$ cat src/rtl/loopback_rx_pkt_monitor_if.sv
// Receive-side bus between the loopback RX FIFO tap and the packet monitor.
//   link_up, rx_valid, rx_eof, rx_overrun, ctrl_clr : stream/control into the monitor
//   status_out[31:0], pkt_good                      : status word and good-packet pulse out
interface loopback_rx_pkt_monitor_if;
    logic        link_up;
    logic        rx_valid;
    logic        rx_eof;
    logic        rx_overrun;
    logic        ctrl_clr;
    logic [31:0] status_out;
    logic        pkt_good;

    modport master (
        output link_up, rx_valid, rx_eof, rx_overrun, ctrl_clr,
        input  status_out, pkt_good
    );

    modport slave (
        input  link_up, rx_valid, rx_eof, rx_overrun, ctrl_clr,
        output status_out, pkt_good
    );
endinterface

$ cat src/rtl/loopback_rx_pkt_monitor.sv
// Loopback RX packet monitor: delimits packets on the FIFO input stream, checks
// length against EXP_LEN, counts good packets, length errors and FIFO overruns,
// and publishes a registered 32-bit status word for the PPC software register.
//   user_clk, user_rst : clock, asynchronous active-high reset
//   bus (slave)        : link_up/rx_valid/rx_eof/rx_overrun/ctrl_clr in,
//                        status_out/pkt_good out
// status_out = {pkt_cnt[15:0], err_cnt[7:0], ovr_cnt[3:0], in_pkt, sticky_ovr,
//               sticky_len, link_up}
module loopback_rx_pkt_monitor #(
    parameter int unsigned EXP_LEN = 64,
    parameter int unsigned LEN_W   = 16
) (
    input  logic                      user_clk,
    input  logic                      user_rst,
    loopback_rx_pkt_monitor_if.slave  bus
);

    typedef enum logic [1:0] {
        ST_IDLE = 2'd0,
        ST_RX   = 2'd1,
        ST_DROP = 2'd2
    } state_t;

    localparam logic [LEN_W-1:0] EXP_LEN_W = LEN_W'(EXP_LEN);

    state_t           state_q, state_d;
    logic [LEN_W-1:0] wcnt_q, wcnt_d, wcnt_inc;
    logic [15:0]      pkt_cnt_q;
    logic [7:0]       err_cnt_q;
    logic [3:0]       ovr_cnt_q;
    logic             sticky_ovr_q;
    logic             sticky_len_q;
    logic             link_q;
    logic             pkt_good_q;

    logic             word_c;
    logic             good_c;
    logic             len_err_c;
    logic             abort_err_c;

    assign word_c   = bus.rx_valid & bus.link_up;
    assign wcnt_inc = wcnt_q + LEN_W'(1);

    // State register
    always_ff @(posedge user_clk or posedge user_rst) begin
        if (user_rst) begin
            state_q <= ST_IDLE;
            wcnt_q  <= '0;
        end else begin
            state_q <= state_d;
            wcnt_q  <= wcnt_d;
        end
    end

    // Next state and per-cycle packet events.
    // Link loss dominates overrun, which dominates normal word handling, so an
    // abandoned packet is counted exactly once and never as good.
    always_comb begin
        state_d     = state_q;
        wcnt_d      = wcnt_q;
        good_c      = 1'b0;
        len_err_c   = 1'b0;
        abort_err_c = 1'b0;
        unique case (state_q)
            ST_IDLE: begin
                if (word_c) begin
                    if (bus.rx_eof) begin
                        if (EXP_LEN_W == LEN_W'(1)) good_c    = 1'b1;
                        else                        len_err_c = 1'b1;
                    end else begin
                        wcnt_d  = LEN_W'(1);
                        state_d = ST_RX;
                    end
                end
            end
            ST_RX: begin
                if (!bus.link_up) begin
                    abort_err_c = 1'b1;
                    state_d     = ST_IDLE;
                end else if (bus.rx_overrun) begin
                    abort_err_c = 1'b1;
                    state_d     = (word_c && bus.rx_eof) ? ST_IDLE : ST_DROP;
                end else if (word_c) begin
                    if (bus.rx_eof) begin
                        if (wcnt_inc == EXP_LEN_W) good_c    = 1'b1;
                        else                       len_err_c = 1'b1;
                        state_d = ST_IDLE;
                    end else begin
                        wcnt_d = wcnt_inc;
                        // Reaching EXP_LEN without eof means the packet is too long
                        if (wcnt_inc >= EXP_LEN_W) begin
                            len_err_c = 1'b1;
                            state_d   = ST_DROP;
                        end
                    end
                end
            end
            ST_DROP: begin
                if (!bus.link_up || (word_c && bus.rx_eof)) state_d = ST_IDLE;
            end
            default: state_d = ST_IDLE;
        endcase
    end

    // Counters and sticky bits; clear wins over any same-cycle increment
    always_ff @(posedge user_clk or posedge user_rst) begin
        if (user_rst) begin
            pkt_cnt_q    <= '0;
            err_cnt_q    <= '0;
            ovr_cnt_q    <= '0;
            sticky_ovr_q <= 1'b0;
            sticky_len_q <= 1'b0;
            link_q       <= 1'b0;
            pkt_good_q   <= 1'b0;
        end else begin
            link_q     <= bus.link_up;
            pkt_good_q <= good_c;
            if (bus.ctrl_clr) begin
                pkt_cnt_q    <= '0;
                err_cnt_q    <= '0;
                ovr_cnt_q    <= '0;
                sticky_ovr_q <= 1'b0;
                sticky_len_q <= 1'b0;
            end else begin
                if (good_c) pkt_cnt_q <= pkt_cnt_q + 16'd1;
                if ((len_err_c || abort_err_c) && (err_cnt_q != 8'hFF))
                    err_cnt_q <= err_cnt_q + 8'd1;
                if (bus.rx_overrun) begin
                    sticky_ovr_q <= 1'b1;
                    if (ovr_cnt_q != 4'hF) ovr_cnt_q <= ovr_cnt_q + 4'd1;
                end
                if (len_err_c) sticky_len_q <= 1'b1;
            end
        end
    end

    assign bus.status_out = {pkt_cnt_q, err_cnt_q, ovr_cnt_q, (state_q != ST_IDLE),
                             sticky_ovr_q, sticky_len_q, link_q};
    assign bus.pkt_good   = pkt_good_q;

endmodule

$ cat src/flat_wrapper.sv
// flat-port wrapper written by rule: the top's interface ports become plain ports
module loopback_rx_pkt_monitor_flat 
#(
    parameter int unsigned EXP_LEN = 64,
    parameter int unsigned LEN_W   = 16
)
  (user_clk, user_rst, bus_link_up, bus_rx_valid, bus_rx_eof, bus_rx_overrun, bus_ctrl_clr, bus_status_out, bus_pkt_good);
  loopback_rx_pkt_monitor_if bus_i ();
  input  logic user_clk;
  input  logic user_rst;
  input wire logic [$bits(bus_i.link_up)-1:0] bus_link_up;
  input wire logic [$bits(bus_i.rx_valid)-1:0] bus_rx_valid;
  input wire logic [$bits(bus_i.rx_eof)-1:0] bus_rx_eof;
  input wire logic [$bits(bus_i.rx_overrun)-1:0] bus_rx_overrun;
  input wire logic [$bits(bus_i.ctrl_clr)-1:0] bus_ctrl_clr;
  output wire logic [$bits(bus_i.status_out)-1:0] bus_status_out;
  output wire logic [$bits(bus_i.pkt_good)-1:0] bus_pkt_good;
  assign bus_i.link_up = bus_link_up;
  assign bus_i.rx_valid = bus_rx_valid;
  assign bus_i.rx_eof = bus_rx_eof;
  assign bus_i.rx_overrun = bus_rx_overrun;
  assign bus_i.ctrl_clr = bus_ctrl_clr;
  assign bus_status_out = bus_i.status_out;
  assign bus_pkt_good = bus_i.pkt_good;
  loopback_rx_pkt_monitor #(.EXP_LEN(EXP_LEN), .LEN_W(LEN_W)) u_core (.user_clk(user_clk), .user_rst(user_rst), .bus(bus_i));
endmodule
$ cat config.mk
export PLATFORM = asap7
export DESIGN_NAME = loopback_rx_pkt_monitor_flat
export DESIGN_NICKNAME = d
export VERILOG_FILES = /design/src/rtl/loopback_rx_pkt_monitor_if.sv /design/src/rtl/loopback_rx_pkt_monitor.sv /design/src/flat_wrapper.sv
export SDC_FILE = /design/constraint.sdc
export NUM_CORES = 1
export LEC_CHECK = 0
export ABC_AREA = 1
export BUFFER_PORTS_ARGS = -buffer_cell BUFx3_ASAP7_75t_R
export CAP_MARGIN = 20
export CORE_MARGIN = 2
export CORE_UTILIZATION = 40
export CORNER = WC
export CTS_BUF_LIST = BUFx4_ASAP7_75t_R BUFx8_ASAP7_75t_R BUFx16f_ASAP7_75t_R
export DETAILED_ROUTE_END_ITERATION = 8
export PLACE_DENSITY_LB_ADDON = 0.2
export SLEW_MARGIN = 20
export SYNTH_ARGS = -nofsm -noshare
export SYNTH_HDL_FRONTEND = slang
export SYNTH_SLANG_ARGS = --single-unit
$ cat constraint.sdc
# times in ps, capacitances in fF
create_clock -name user_clk -period 1540 [get_ports user_clk]
set_clock_uncertainty 15 [all_clocks]
set_input_delay 231 -clock user_clk [delete_from_list [all_inputs] [get_ports user_clk]]
set_output_delay 231 -clock user_clk [all_outputs]
set_load 1 [all_outputs]
==> results of run 1 <==
## cell type report
cell class	count	area, um2	area share
clock buffer	7	0.787	0.0135
inverter	74	3.38	0.0581
sequential	50	19.0	0.325
timing repair buffer	41	3.56	0.0611
tap	82	2.39	0.0411
clock inverter	1	0.0583	0.00100
multi-input combinational	256	26.9	0.462
tie	50	2.19	0.0376
## per-layer routing
| layer | global-route usage | routed length, um | vias up |
|---|---|---|---|
| M2 | 0.107 | 360 | 1904 |
| M6 | 0 | 0 | 0 |
| M3 | 0.106 | 473 | 124 |
| M5 | 0.0140 | 25 | 0 |
| M1 | - | - | 1360 |
| M4 | 0.0161 | 56 | 27 |
| M7 | 0 | 0 | - |
## sequential cells by signal, indices dropped and copies added, names as in the netlist
register and cells:
u_core.sticky_ovr_q 1, u_core.pkt_cnt_q 16, u_core.sticky_len_q 1, u_core.ovr_cnt_q 4
u_core.bus.pkt_good 1, u_core.link_q 1, u_core.err_cnt_q 8, u_core.state_q 2
u_core.wcnt_q 16
## kinds of logic (layout without fill, tap and decap cells)
logic type	count (synthesis)	count (layout)	synth area share
AO/OA/AOI/OAI	86	86	0.187
buffers and inverters	86	123	0.0899
XOR/XNOR	10	10	0.0318
AND/OR/NAND/NOR	160	160	0.315
flip-flops	50	50	0.376
other	1	50	0.000867
## report_power, final
group	internal (W)	leakage, nW	switching, W
combinational	0.00000452	543	0.00000665
sequential	0.0000202	94.2	0.00000192
clock	0.00000735	13.9	0.00000944
## Yosys cell counts
library cell / n / share of area
XOR2x2: 10 / 0.032
NOR2x1: 48 / 0.083
OR3x1: 5 / 0.0087
NOR2x2: 6 / 0.017
AO21x2: 4 / 0.0081
BUFx4: 1 / 0.0020
INVx2: 5 / 0.0058
AOI221x1: 1 / 0.0040
AOI21x1: 14 / 0.032
AO21x1: 25 / 0.043
AO22x1: 7 / 0.018
NAND2x2: 12 / 0.035
OAI21x1: 18 / 0.042
DFFASRHQNx1: 50 / 0.38
OA211x2: 1 / 0.0023
INVx3: 2 / 0.0029
AO32x1: 1 / 0.0023
OR4x1: 3 / 0.0061
NOR3x1: 1 / 0.0032
NAND2x1: 35 / 0.061
OA21x2: 10 / 0.020
BUFx12f: 1 / 0.0052
OAI22x1: 5 / 0.014
INVx1: 67 / 0.058
NAND3x1: 9 / 0.029
BUFx2: 9 / 0.013
BUFx6f: 1 / 0.0029
OR3x4: 1 / 0.0026
AND3x1: 22 / 0.038
AND4x1: 1 / 0.0020
AND2x2: 17 / 0.029
TIEHIx1: 1 / 0.00087
## worst reg2reg max path: stages (launching register included)
cell         delay, ps
DFFASRHQNx1        117
NOR2x2              35
NAND2x2             45
NOR2x2              54
NAND2x1             35
NOR2x1              21
OAI21x1             28
NOR2x2              29
NAND2x2             29
NOR2x2              24
AOI21x1             18
BUFx2               93
INVx3               44
OAI21x1             23
## how the worst max path moves through the flow
stage	from	end	slack (ps)
after floorplan	u_core.wcnt_q[2]	u_core.pkt_cnt_q[6]	968
after global placement	bus_ctrl_clr	u_core.err_cnt_q[0]	847
after detailed placement	bus_ctrl_clr	u_core.err_cnt_q[2]	837
after CTS	u_core.wcnt_q[2]	u_core.pkt_cnt_q[14]	892
after global routing	u_core.wcnt_q[2]	u_core.pkt_cnt_q[14]	870
final	u_core.wcnt_q[2]	u_core.pkt_cnt_q[14]	900
## layout by cell type, fill, tap and decap left out, drive strengths merged
cell type / n
OA211: 1
AND2: 17
AOI21: 14
DFFASRHQN: 50
BUF: 48
NAND2: 47
TIEHI: 50
NOR2: 54
AND4: 1
NAND3: 9
AO21: 29
OR3: 6
NOR3: 1
OAI21: 18
OAI22: 5
OA21: 10
XOR2: 10
AO22: 7
INV: 75
AO32: 1
AND3: 22
AOI221: 1
OR4: 3
## through the flow
stage                     utilization  instances  power [W]  setup slack [ps]
final                           0.471        561  0.0000507               900
after global routing            0.471        561  0.0000532               870
after CTS                       0.471        561  0.0000513               892
after detailed placement        0.464        553  0.0000346               837
after global placement          0.464        553  0.0000345               847
after floorplan                     -        442  0.0000327               968
==> run metrics, run 1 <==
Initial DRT Pass Iterations=4; CP Depth=13; area of the mapped netlist=50.4 um2; post-route ant nets=0; Die Height=15.2 um; num ports=40; CTS-repair resized insts=0; Critical Path Sink Type=register; Slew Limit Fails=0; average wire per standard cell=1.63 um; Hold Path End=u_core.pkt_cnt_q[8]; Worst path most repeated cell=NOR2x2; core area=124 um2; #FFs+latches synth=50; Critical Path RT=1581 ps; Slew headroom=0.329; root buf cell=BUFx4; Hold Violations, Final=0; Final nets=485; Final Wtd Congestion=0.561; postcts setup bufs=0; GRT Total Usage=0.0502; maximum fanout along the worst path=15; startpoint class of the critical path=register; VDD IR max=638 uV; Critical Path Slowest Stage Cell=DFFASRHQNx1; setup TNS=0 ps; status=complete, no violations; Placed Area=57.4 um2; pwr/cell area=871 mW/mm2; cell count after synthesis=393; Bufs on Longest Clock Path=2; RSZ-0062 raised after global routing=false; max_cap viols=0; leakage=651 nW; Synth cell types=32; average cell area after synthesis=0.128 um2; maximum number of pins on one net before global-route repair=33; worst hold path depth=1; Num Clock Sinks=50; initial core utilization=0.408; WP buf/inv=2; Critical Path AT=681 ps; sequential area share after synthesis=0.376; share of cells above drive strength 1=0.246; chip width=15.2 um; clock slew at reported path FFs=41 ps; total congestion overflow=0; Die ar.=232 um2; n_diodes=0; Hold WC Path Type=register to register; Setup Viol. Count Final=0; Worst R2R Path Depth=13; Vias/cell=6.09; CP Cell Sequence=NOR2x2 > NAND2x2 > NOR2x2 > NAND2x1 > NOR2x1 > OAI21x1 > NOR2x2 > NAND2x2 > NOR2x2 > AOI21x1 > BUFx2 > INVx3 > OAI21x1; via count=3,415; htree depth=2; wire length of the first global-routing pass=1.52 mm; final worst path period need=640 ps; port buffer count=39; DRC Markers=0; vias in the first global route=3,228; setup slack, reg-to-reg=900 ps; routed wire length=915 um; Worst Setup Path Type=register to register; r2r startpoint=u_core.wcnt_q[2]; fin area=58.2 um2; Worst Max-Slew Pin Slew=215 ps; worst r2r dst=u_core.pkt_cnt_q[14]; area delta synth->final=15.4%; synth warn=1; hold_buf cts=0; Initial DRC Count=50; max incr delay on CP=117 ps; Post-Route Hold Slack=67.6 ps; Filler Cell Count=678; Top Family by Delay on Critical Path=simple AND/OR/NAND/NOR gates; post-DP HPWL=717 um; clock latency on the worst-skew pair=86 ps; period utilisation layout=0.416; Core Rows=41; CTS tree=done; clock buffer count from CTS=5; fmax=1560 MHz; hold_sp=u_core.pkt_cnt_q[8]
(Power assumes the default switching activity.)
==> run 2, diff against run 1 <==
==> constraint.sdc (replaced) <==
# times in ps, capacitances in fF
create_clock -name user_clk -period 650 [get_ports user_clk]
set_clock_uncertainty 15 [all_clocks]
set_input_delay 97.5 -clock user_clk [delete_from_list [all_inputs] [get_ports user_clk]]
set_output_delay 97.5 -clock user_clk [all_outputs]
set_load 1 [all_outputs]
==> run 2 against run 1 <==
  * Hold slack worse by 60 ps
  * Largest power group unchanged
  * Critical endpoint unchanged
  * First-iteration DRC count down 2.0%
  * Count of clock-buffer cells in the layout down 1
  * Power up 130%
  * Combinational power up 140%
  * Global-route usage up 0.055 points
  * Routed wire length up 0.33%
==> run metrics, run 2 (synthesis results as in run 1) <==
multi-input logic area=26.9 um2 (unchanged); Filler Cell Count=677 (was 678); Psw=0.0000431 W (was 0.0000180 W); Post-Route Hold Slack=7.91 ps (was 67.6 ps); period utilisation layout=0.928 (was 0.416); Critical Path AT=644 ps (was 681 ps); Worst Max-Slew Pin Slew=171 ps (was 215 ps); Critical Path Sink Type=register (unchanged); Slew Limit Fails=0 (unchanged); Final nets=490 (was 485); startpoint class of the critical path=register (unchanged); initial core utilization=0.408 (unchanged); maximum fanout along the worst path=15 (unchanged); Clock power frac=0.312 (was 0.331); combinational power share=0.238 (was 0.231); via count=3,399 (was 3,415); maximum number of pins on one net before global-route repair=18 (was 33); clock buffer count from CTS=5 (unchanged); total congestion overflow=0 (unchanged); Bufs on Longest Clock Path=2 (unchanged); Die Height=15.2 um (unchanged); n_diodes=0 (unchanged); htree depth=2 (unchanged); port buffer count=39 (unchanged); Initial DRT Pass Iterations=3 (was 4); Slew headroom=0.466 (was 0.329); M4 wire len=51 um (was 56 um); vias in the first global route=3,150 (was 3,228); CTS tree=done (unchanged); RSZ-0062 raised after global routing=false (unchanged); VDD IR max=1420 uV (was 638 uV); Worst R2R Path Depth=12 (was 13); DRC Markers=0 (unchanged); Hold Violations, Final=0 (unchanged); Final Wtd Congestion=0.552 (was 0.561); share of cells above drive strength 1=0.253 (was 0.246); Pint=0.0000728 W (was 0.0000321 W); max_cap viols=0 (unchanged); Flop pwr share=0.450 (was 0.438); CTS-repair resized insts=0 (unchanged); post-route ant nets=0 (unchanged); average wire per standard cell=1.62 um (was 1.63 um); GRT Total Usage=0.0507 (was 0.0502); area delta synth->final=16.3% (was 15.4%); wire length of the first global-routing pass=1.53 mm (was 1.52 mm); clock latency on the worst-skew pair=86 ps (about the same); Place WS=50.1 ps (was 837 ps); Worst Setup Path Type=register to register (unchanged); num ports=40 (unchanged); leakage=661 nW (was 651 nW); status=complete, no violations (unchanged); commonest non-fill, non-tap cell in the layout=INVx1 (unchanged); Die ar.=232 um2 (unchanged); core area=124 um2 (unchanged); Core Rows=41 (unchanged); fin worst setup slack=46.8 ps (was 900 ps); clock slew at reported path FFs=42 ps (was 41 ps); Critical Path RT=691 ps (was 1581 ps); root buf cell=BUFx4 (unchanged); wl on M2=376 um (was 360 um); fmax=1660 MHz (was 1560 MHz); Sequential Area=19.0 um2 (unchanged); Setup Viol. Count Final=0 (unchanged); Initial DRC Count=49 (was 50); Num Clock Sinks=50 (unchanged); Hold WC Path Type=input pin to asynchronous set/reset pin (was register to register); M3 routed WL=455 um (was 473 um); routed wire length=918 um (was 915 um); commonest cells after routing, fill and taps aside=INVx1, DFFASRHQNx1, TIEHIx1 (unchanged); pwr/cell area=1990 mW/mm2 (was 871 mW/mm2); largest registers=u_core.pkt_cnt_q (16), u_core.wcnt_q (16), u_core.err_cnt_q (8) (unchanged); setup TNS=0 ps (unchanged); final worst path period need=603 ps (was 640 ps); Sw Share=0.369 (was 0.355); Vias/cell=6.02 (was 6.09); chip width=15.2 um (unchanged); setup slack, reg-to-reg=47 ps (was 900 ps); post-DP HPWL=727 um (was 717 um)
run 2: power groups by stage:
stage / registers [W] / logic [W] / clock network [W]
floorplan: 0.0000535 / 0.0000232 / 0
global placement: 0.0000539 / 0.0000270 / 0
detailed placement: 0.0000539 / 0.0000278 / 0
CTS: 0.0000525 / 0.0000280 / 0.0000379
global route: 0.0000528 / 0.0000296 / 0.0000406
finish: 0.0000525 / 0.0000277 / 0.0000364
run 2: repair_timing:
item                                   4_1_cts  5_1_grt
hold buffers                                 1        0
setup endpoints to repair                    0        0
endpoints found under the hold margin        1        0
setup buffers                                0        0
run 2: area by class of cell:
class                   count  area share
clock inverters             1     0.00149
clock buffers               6      0.0104
multi-input cells         256       0.459
repair buffers             46      0.0706
well taps                  82      0.0408
tie cells                  50      0.0373
inverters                  74      0.0577
flip-flops and latches     50       0.323
run 2: worst paths after layout:
kind,start,endpoint
max,u_core.wcnt_q[7],u_core.pkt_cnt_q[14]
min,user_rst,u_core.wcnt_q[1]
min in group user_clk,bus_link_up,u_core.link_q
max in group asynchronous,user_rst,u_core.pkt_cnt_q[8]
max reg2reg,u_core.wcnt_q[7],u_core.pkt_cnt_q[14]
min reg2reg,u_core.pkt_cnt_q[8],u_core.pkt_cnt_q[8]
run 2: metal layers:
metal  vias up  global-route usage  share of wire
M7           -                   0              0
M6           0                   0              0
M5           0              0.0198          0.038
M4          33              0.0135          0.056
M3         118               0.103           0.50
M2        1879               0.112           0.41
M1        1369                   -              -
run 2: through the flow:
stage          power [W]  cell area [um2]  utilization  std cells
6_report        0.000117             58.7        0.474        565
4_1_cts         0.000118             58.7        0.474        565
3_3_place_gp   0.0000809             57.5        0.465        555
5_1_grt         0.000123             58.7        0.474        565
2_1_floorplan  0.0000767             52.6            -        442
3_5_place_dp   0.0000817             57.9        0.468        557
run 2: critical path, cell delays in order (launching register included):
cell and delay [ps]:
DFFASRHQNx1 129, NOR2x1 43, NAND2x1 43, NOR2x2 39, AND2x2 46, OAI22x1 31, NOR2x2 26, NAND2x2 27
NOR2x2 24, AOI21x1 19, BUFx3 71, INVx3 33, OAI21x1 22
==> run 3, diff against run 2 <==
--- a/config.mk
+++ b/config.mk
@@ -5,7 +5,7 @@
 export SDC_FILE = /design/constraint.sdc
 export NUM_CORES = 1
 export LEC_CHECK = 0
-export ABC_AREA = 1
+export ABC_AREA = 0
 export BUFFER_PORTS_ARGS = -buffer_cell BUFx3_ASAP7_75t_R
 export CAP_MARGIN = 20
 export CORE_MARGIN = 2
@@ -13,6 +13,7 @@
 export CORNER = WC
 export CTS_BUF_LIST = BUFx4_ASAP7_75t_R BUFx8_ASAP7_75t_R BUFx16f_ASAP7_75t_R
 export DETAILED_ROUTE_END_ITERATION = 8
+export HOLD_SLACK_MARGIN = 8.0
 export PLACE_DENSITY_LB_ADDON = 0.2
 export SLEW_MARGIN = 20
 export SYNTH_ARGS = -nofsm -noshare
==> run 3 against run 2 <==
  * Fmax decreased by 2.6%
  * Global-route usage up 0.22 points
  * Sequential power rose by 31%
  * Largest cell class unchanged
  * Final cell count fell by 7.3%
  * Sequential share of layout area up 1.6 points
==> run metrics, run 3 <==
Worst Setup Path Type=register to register (unchanged); post-synthesis async set-or-reset flop share=1.00 (unchanged); share of cells above drive strength 1=0.303 (was 0.253); period utilisation layout=0.953 (was 0.928); wl on M2=401 um (was 376 um); routed wire length=980 um (was 918 um); worst hold path depth=2; critical path startpoint=u_core.wcnt_q[1] (was u_core.wcnt_q[7]); Setup Viol. Count Final=0 (unchanged); Filler Cell Count=624 (was 677); largest registers=u_core.pkt_cnt_q (16), u_core.wcnt_q (16), u_core.err_cnt_q (8) (unchanged); worst setup path endpoint=u_core.pkt_cnt_q[12] (was u_core.pkt_cnt_q[14]); Hold WC Path Type=input pin to register (was input pin to asynchronous set/reset pin); Core Rows=39 (was 41); n_diodes=0 (unchanged); average wire per standard cell=1.87 um (was 1.62 um); synth top area cells=DFFASRHQNx1, INVx1, OR3x1 (was DFFASRHQNx1, NOR2x1, NAND2x1); worst r2r dst=u_core.pkt_cnt_q[12] (was u_core.pkt_cnt_q[14]); clock slew at reported path FFs=45 ps (was 42 ps); core area=114 um2 (was 124 um2); Critical Path RT=688 ps (was 691 ps); Die ar.=222 um2 (was 232 um2); VDD IR max=1690 uV (was 1420 uV); Slew headroom=0.305 (was 0.466); area delta synth->final=17.4% (was 16.3%); final worst path period need=619 ps (was 603 ps); #FFs+latches synth=50 (unchanged); post-DP HPWL=779 um (was 727 um); Critical Path Sink Type=register (unchanged); Synth area leader=DFFASRHQNx1 (unchanged); GRT Total Usage=0.0530 (was 0.0507); setup TNS=0 ps (unchanged); initial core utilization=0.417 (was 0.408); CTS-repair resized insts=0 (unchanged); Final Util=0.489 (was 0.474); chip width=14.9 um (was 15.2 um); Die Height=14.9 um (was 15.2 um); DRC Markers=0 (unchanged); Final Wtd Congestion=0.553 (was 0.552); M3 routed WL=491 um (was 455 um); sequential area share after synthesis=0.398 (was 0.376); Vias/cell=6.80 (was 6.02); final total power=0.000186 W (was 0.000117 W); Synth cell types=41 (was 32); Initial DRT Pass Iterations=3 (unchanged); pwr/cell area=3330 mW/mm2 (was 1990 mW/mm2); RSZ-0062 raised after global routing=false (unchanged); Worst R2R Path Depth=7 (was 12); post-route ant nets=0 (unchanged); top-count cell post-synth=INVx1 (unchanged); Bufs on Longest Clock Path=2 (unchanged); status=complete, no violations (unchanged); postcts setup bufs=0 (unchanged); fmax=1610 MHz (was 1660 MHz); startpoint class of the critical path=register (unchanged); clock latency on the worst-skew pair=86 ps (about the same); r2r startpoint=u_core.wcnt_q[1] (was u_core.wcnt_q[7]); Initial DRC Count=103 (was 49); Critical Path AT=657 ps (was 644 ps); via count=3,562 (was 3,399); wire length of the first global-routing pass=1.59 mm (was 1.53 mm); fin worst setup slack=30.7 ps (was 46.8 ps); CTS tree=done (unchanged); htree depth=2 (unchanged); Num Clock Sinks=50 (unchanged); Hold Violations, Final=0 (unchanged); max_cap viols=0 (unchanged); maximum number of pins on one net before global-route repair=36 (was 18); hold_buf cts=1 (unchanged); total congestion overflow=0 (unchanged); Place WS=36.0 ps (was 50.1 ps); Final nets=452 (was 490); port buffer count=39 (unchanged); top cells by count, synth=INVx1, DFFASRHQNx1, OR3x1, AND3x1 (was INVx1, DFFASRHQNx1, NOR2x1, NAND2x1, AO21x1); cell count after synthesis=354 (was 393); main flop type after synthesis=DFFASRHQNx1 (unchanged); vias in the first global route=3,232 (was 3,150); setup slack, reg-to-reg=31 ps (was 47 ps); Slew Limit Fails=0 (unchanged); leakage=604 nW (was 661 nW); num ports=40 (unchanged); average cell area after synthesis=0.135 um2 (was 0.128 um2); clock buffer count from CTS=5 (unchanged); top-area cell type share of the netlist area=0.398 (was 0.376); Worst Max-Slew Pin Slew=222 ps (was 171 ps); maximum fanout along the worst path=6 (was 15); area of the mapped netlist=47.6 um2 (was 50.4 um2); root buf cell=BUFx4 (unchanged); synth warn=1 (unchanged); M4 wire len=61 um (was 51 um); commonest non-fill, non-tap cell in the layout=INVx1 (unchanged); commonest cells after routing, fill and taps aside=INVx1, DFFASRHQNx1, TIEHIx1 (unchanged)
[run 3: changes by cell type after synthesis, sizes merged, moves of 13 or more]
cell | previous run | this run
INV | 74 | 57
NAND2 | 47 | 10
NOR2 | 54 | 16
OR2 | 0 | 13
OR3 | 6 | 26
OR4 | 3 | 18
[run 3: cell type report]
type	instances	area, um2	area share
Clock buffer	6	0.612	0.0109
Clock inverter	2	0.160	0.00287
Inverter	57	2.60	0.0464
Multi-Input combinational cell	224	24.2	0.433
Sequential cell	50	19.0	0.339
Tap cell	78	2.27	0.0407
Tie cell	50	2.19	0.0391
Timing Repair Buffer	57	4.93	0.0881
[run 3: worst min-delay path by stage]
stage,start,slack (ps),end
floorplan,bus_link_up,64,u_core.link_q
global placement,u_core.ovr_cnt_q[3],80,u_core.ovr_cnt_q[3]
detailed placement,u_core.ovr_cnt_q[3],81,u_core.ovr_cnt_q[3]
CTS,bus_link_up,23,u_core.link_q
global route,bus_link_up,19,u_core.link_q
finish,bus_link_up,25,u_core.link_q
[run 3: through the flow]
stage | cells | hold slack [ps] | cell area, um2
after CTS | 521 | 22.7 | 55.5
after floorplan | 403 | 63.6 | 49.8
final | 524 | 24.9 | 55.9
after global placement | 512 | 80.2 | 54.7
after global routing | 524 | 19.2 | 55.9
after detailed placement | 512 | 80.6 | 54.7
[run 3: power by group]
part	switching [W]	internal [W]	leakage [nW]
sequential	0.00000766	0.0000610	99.5
combinational	0.0000426	0.0000376	493
clock	0.0000227	0.0000142	12.4
[run 3: routing by layer]
metal | global-route usage | part of all wire
M4 | 0.0127 | 0.062
M5 | 0.0137 | 0.027
M2 | 0.126 | 0.41
M7 | 0 | 0
M6 | 0 | 0
M3 | 0.105 | 0.50
[run 3: logic make-up after synthesis]
| group | count (synthesis) | synth area share |
|---|---|---|
| flip-flops | 50 | 0.398 |
| buffers and inverters | 79 | 0.0927 |
| AO/OA/AOI/OAI | 90 | 0.241 |
| AND/OR/NAND/NOR | 130 | 0.254 |
| other | 1 | 0.000918 |
| XOR/XNOR | 4 | 0.0135 |
[run 3: worst max-delay path, cell delays in order (launching register included)]
cell and delay [ps]:
DFFASRHQNx1 112, OR4x2 90, OR3x1 65, OR4x1 74, AO21x2 52, OR4x1 80, OR4x1 73, AOI211x1 24
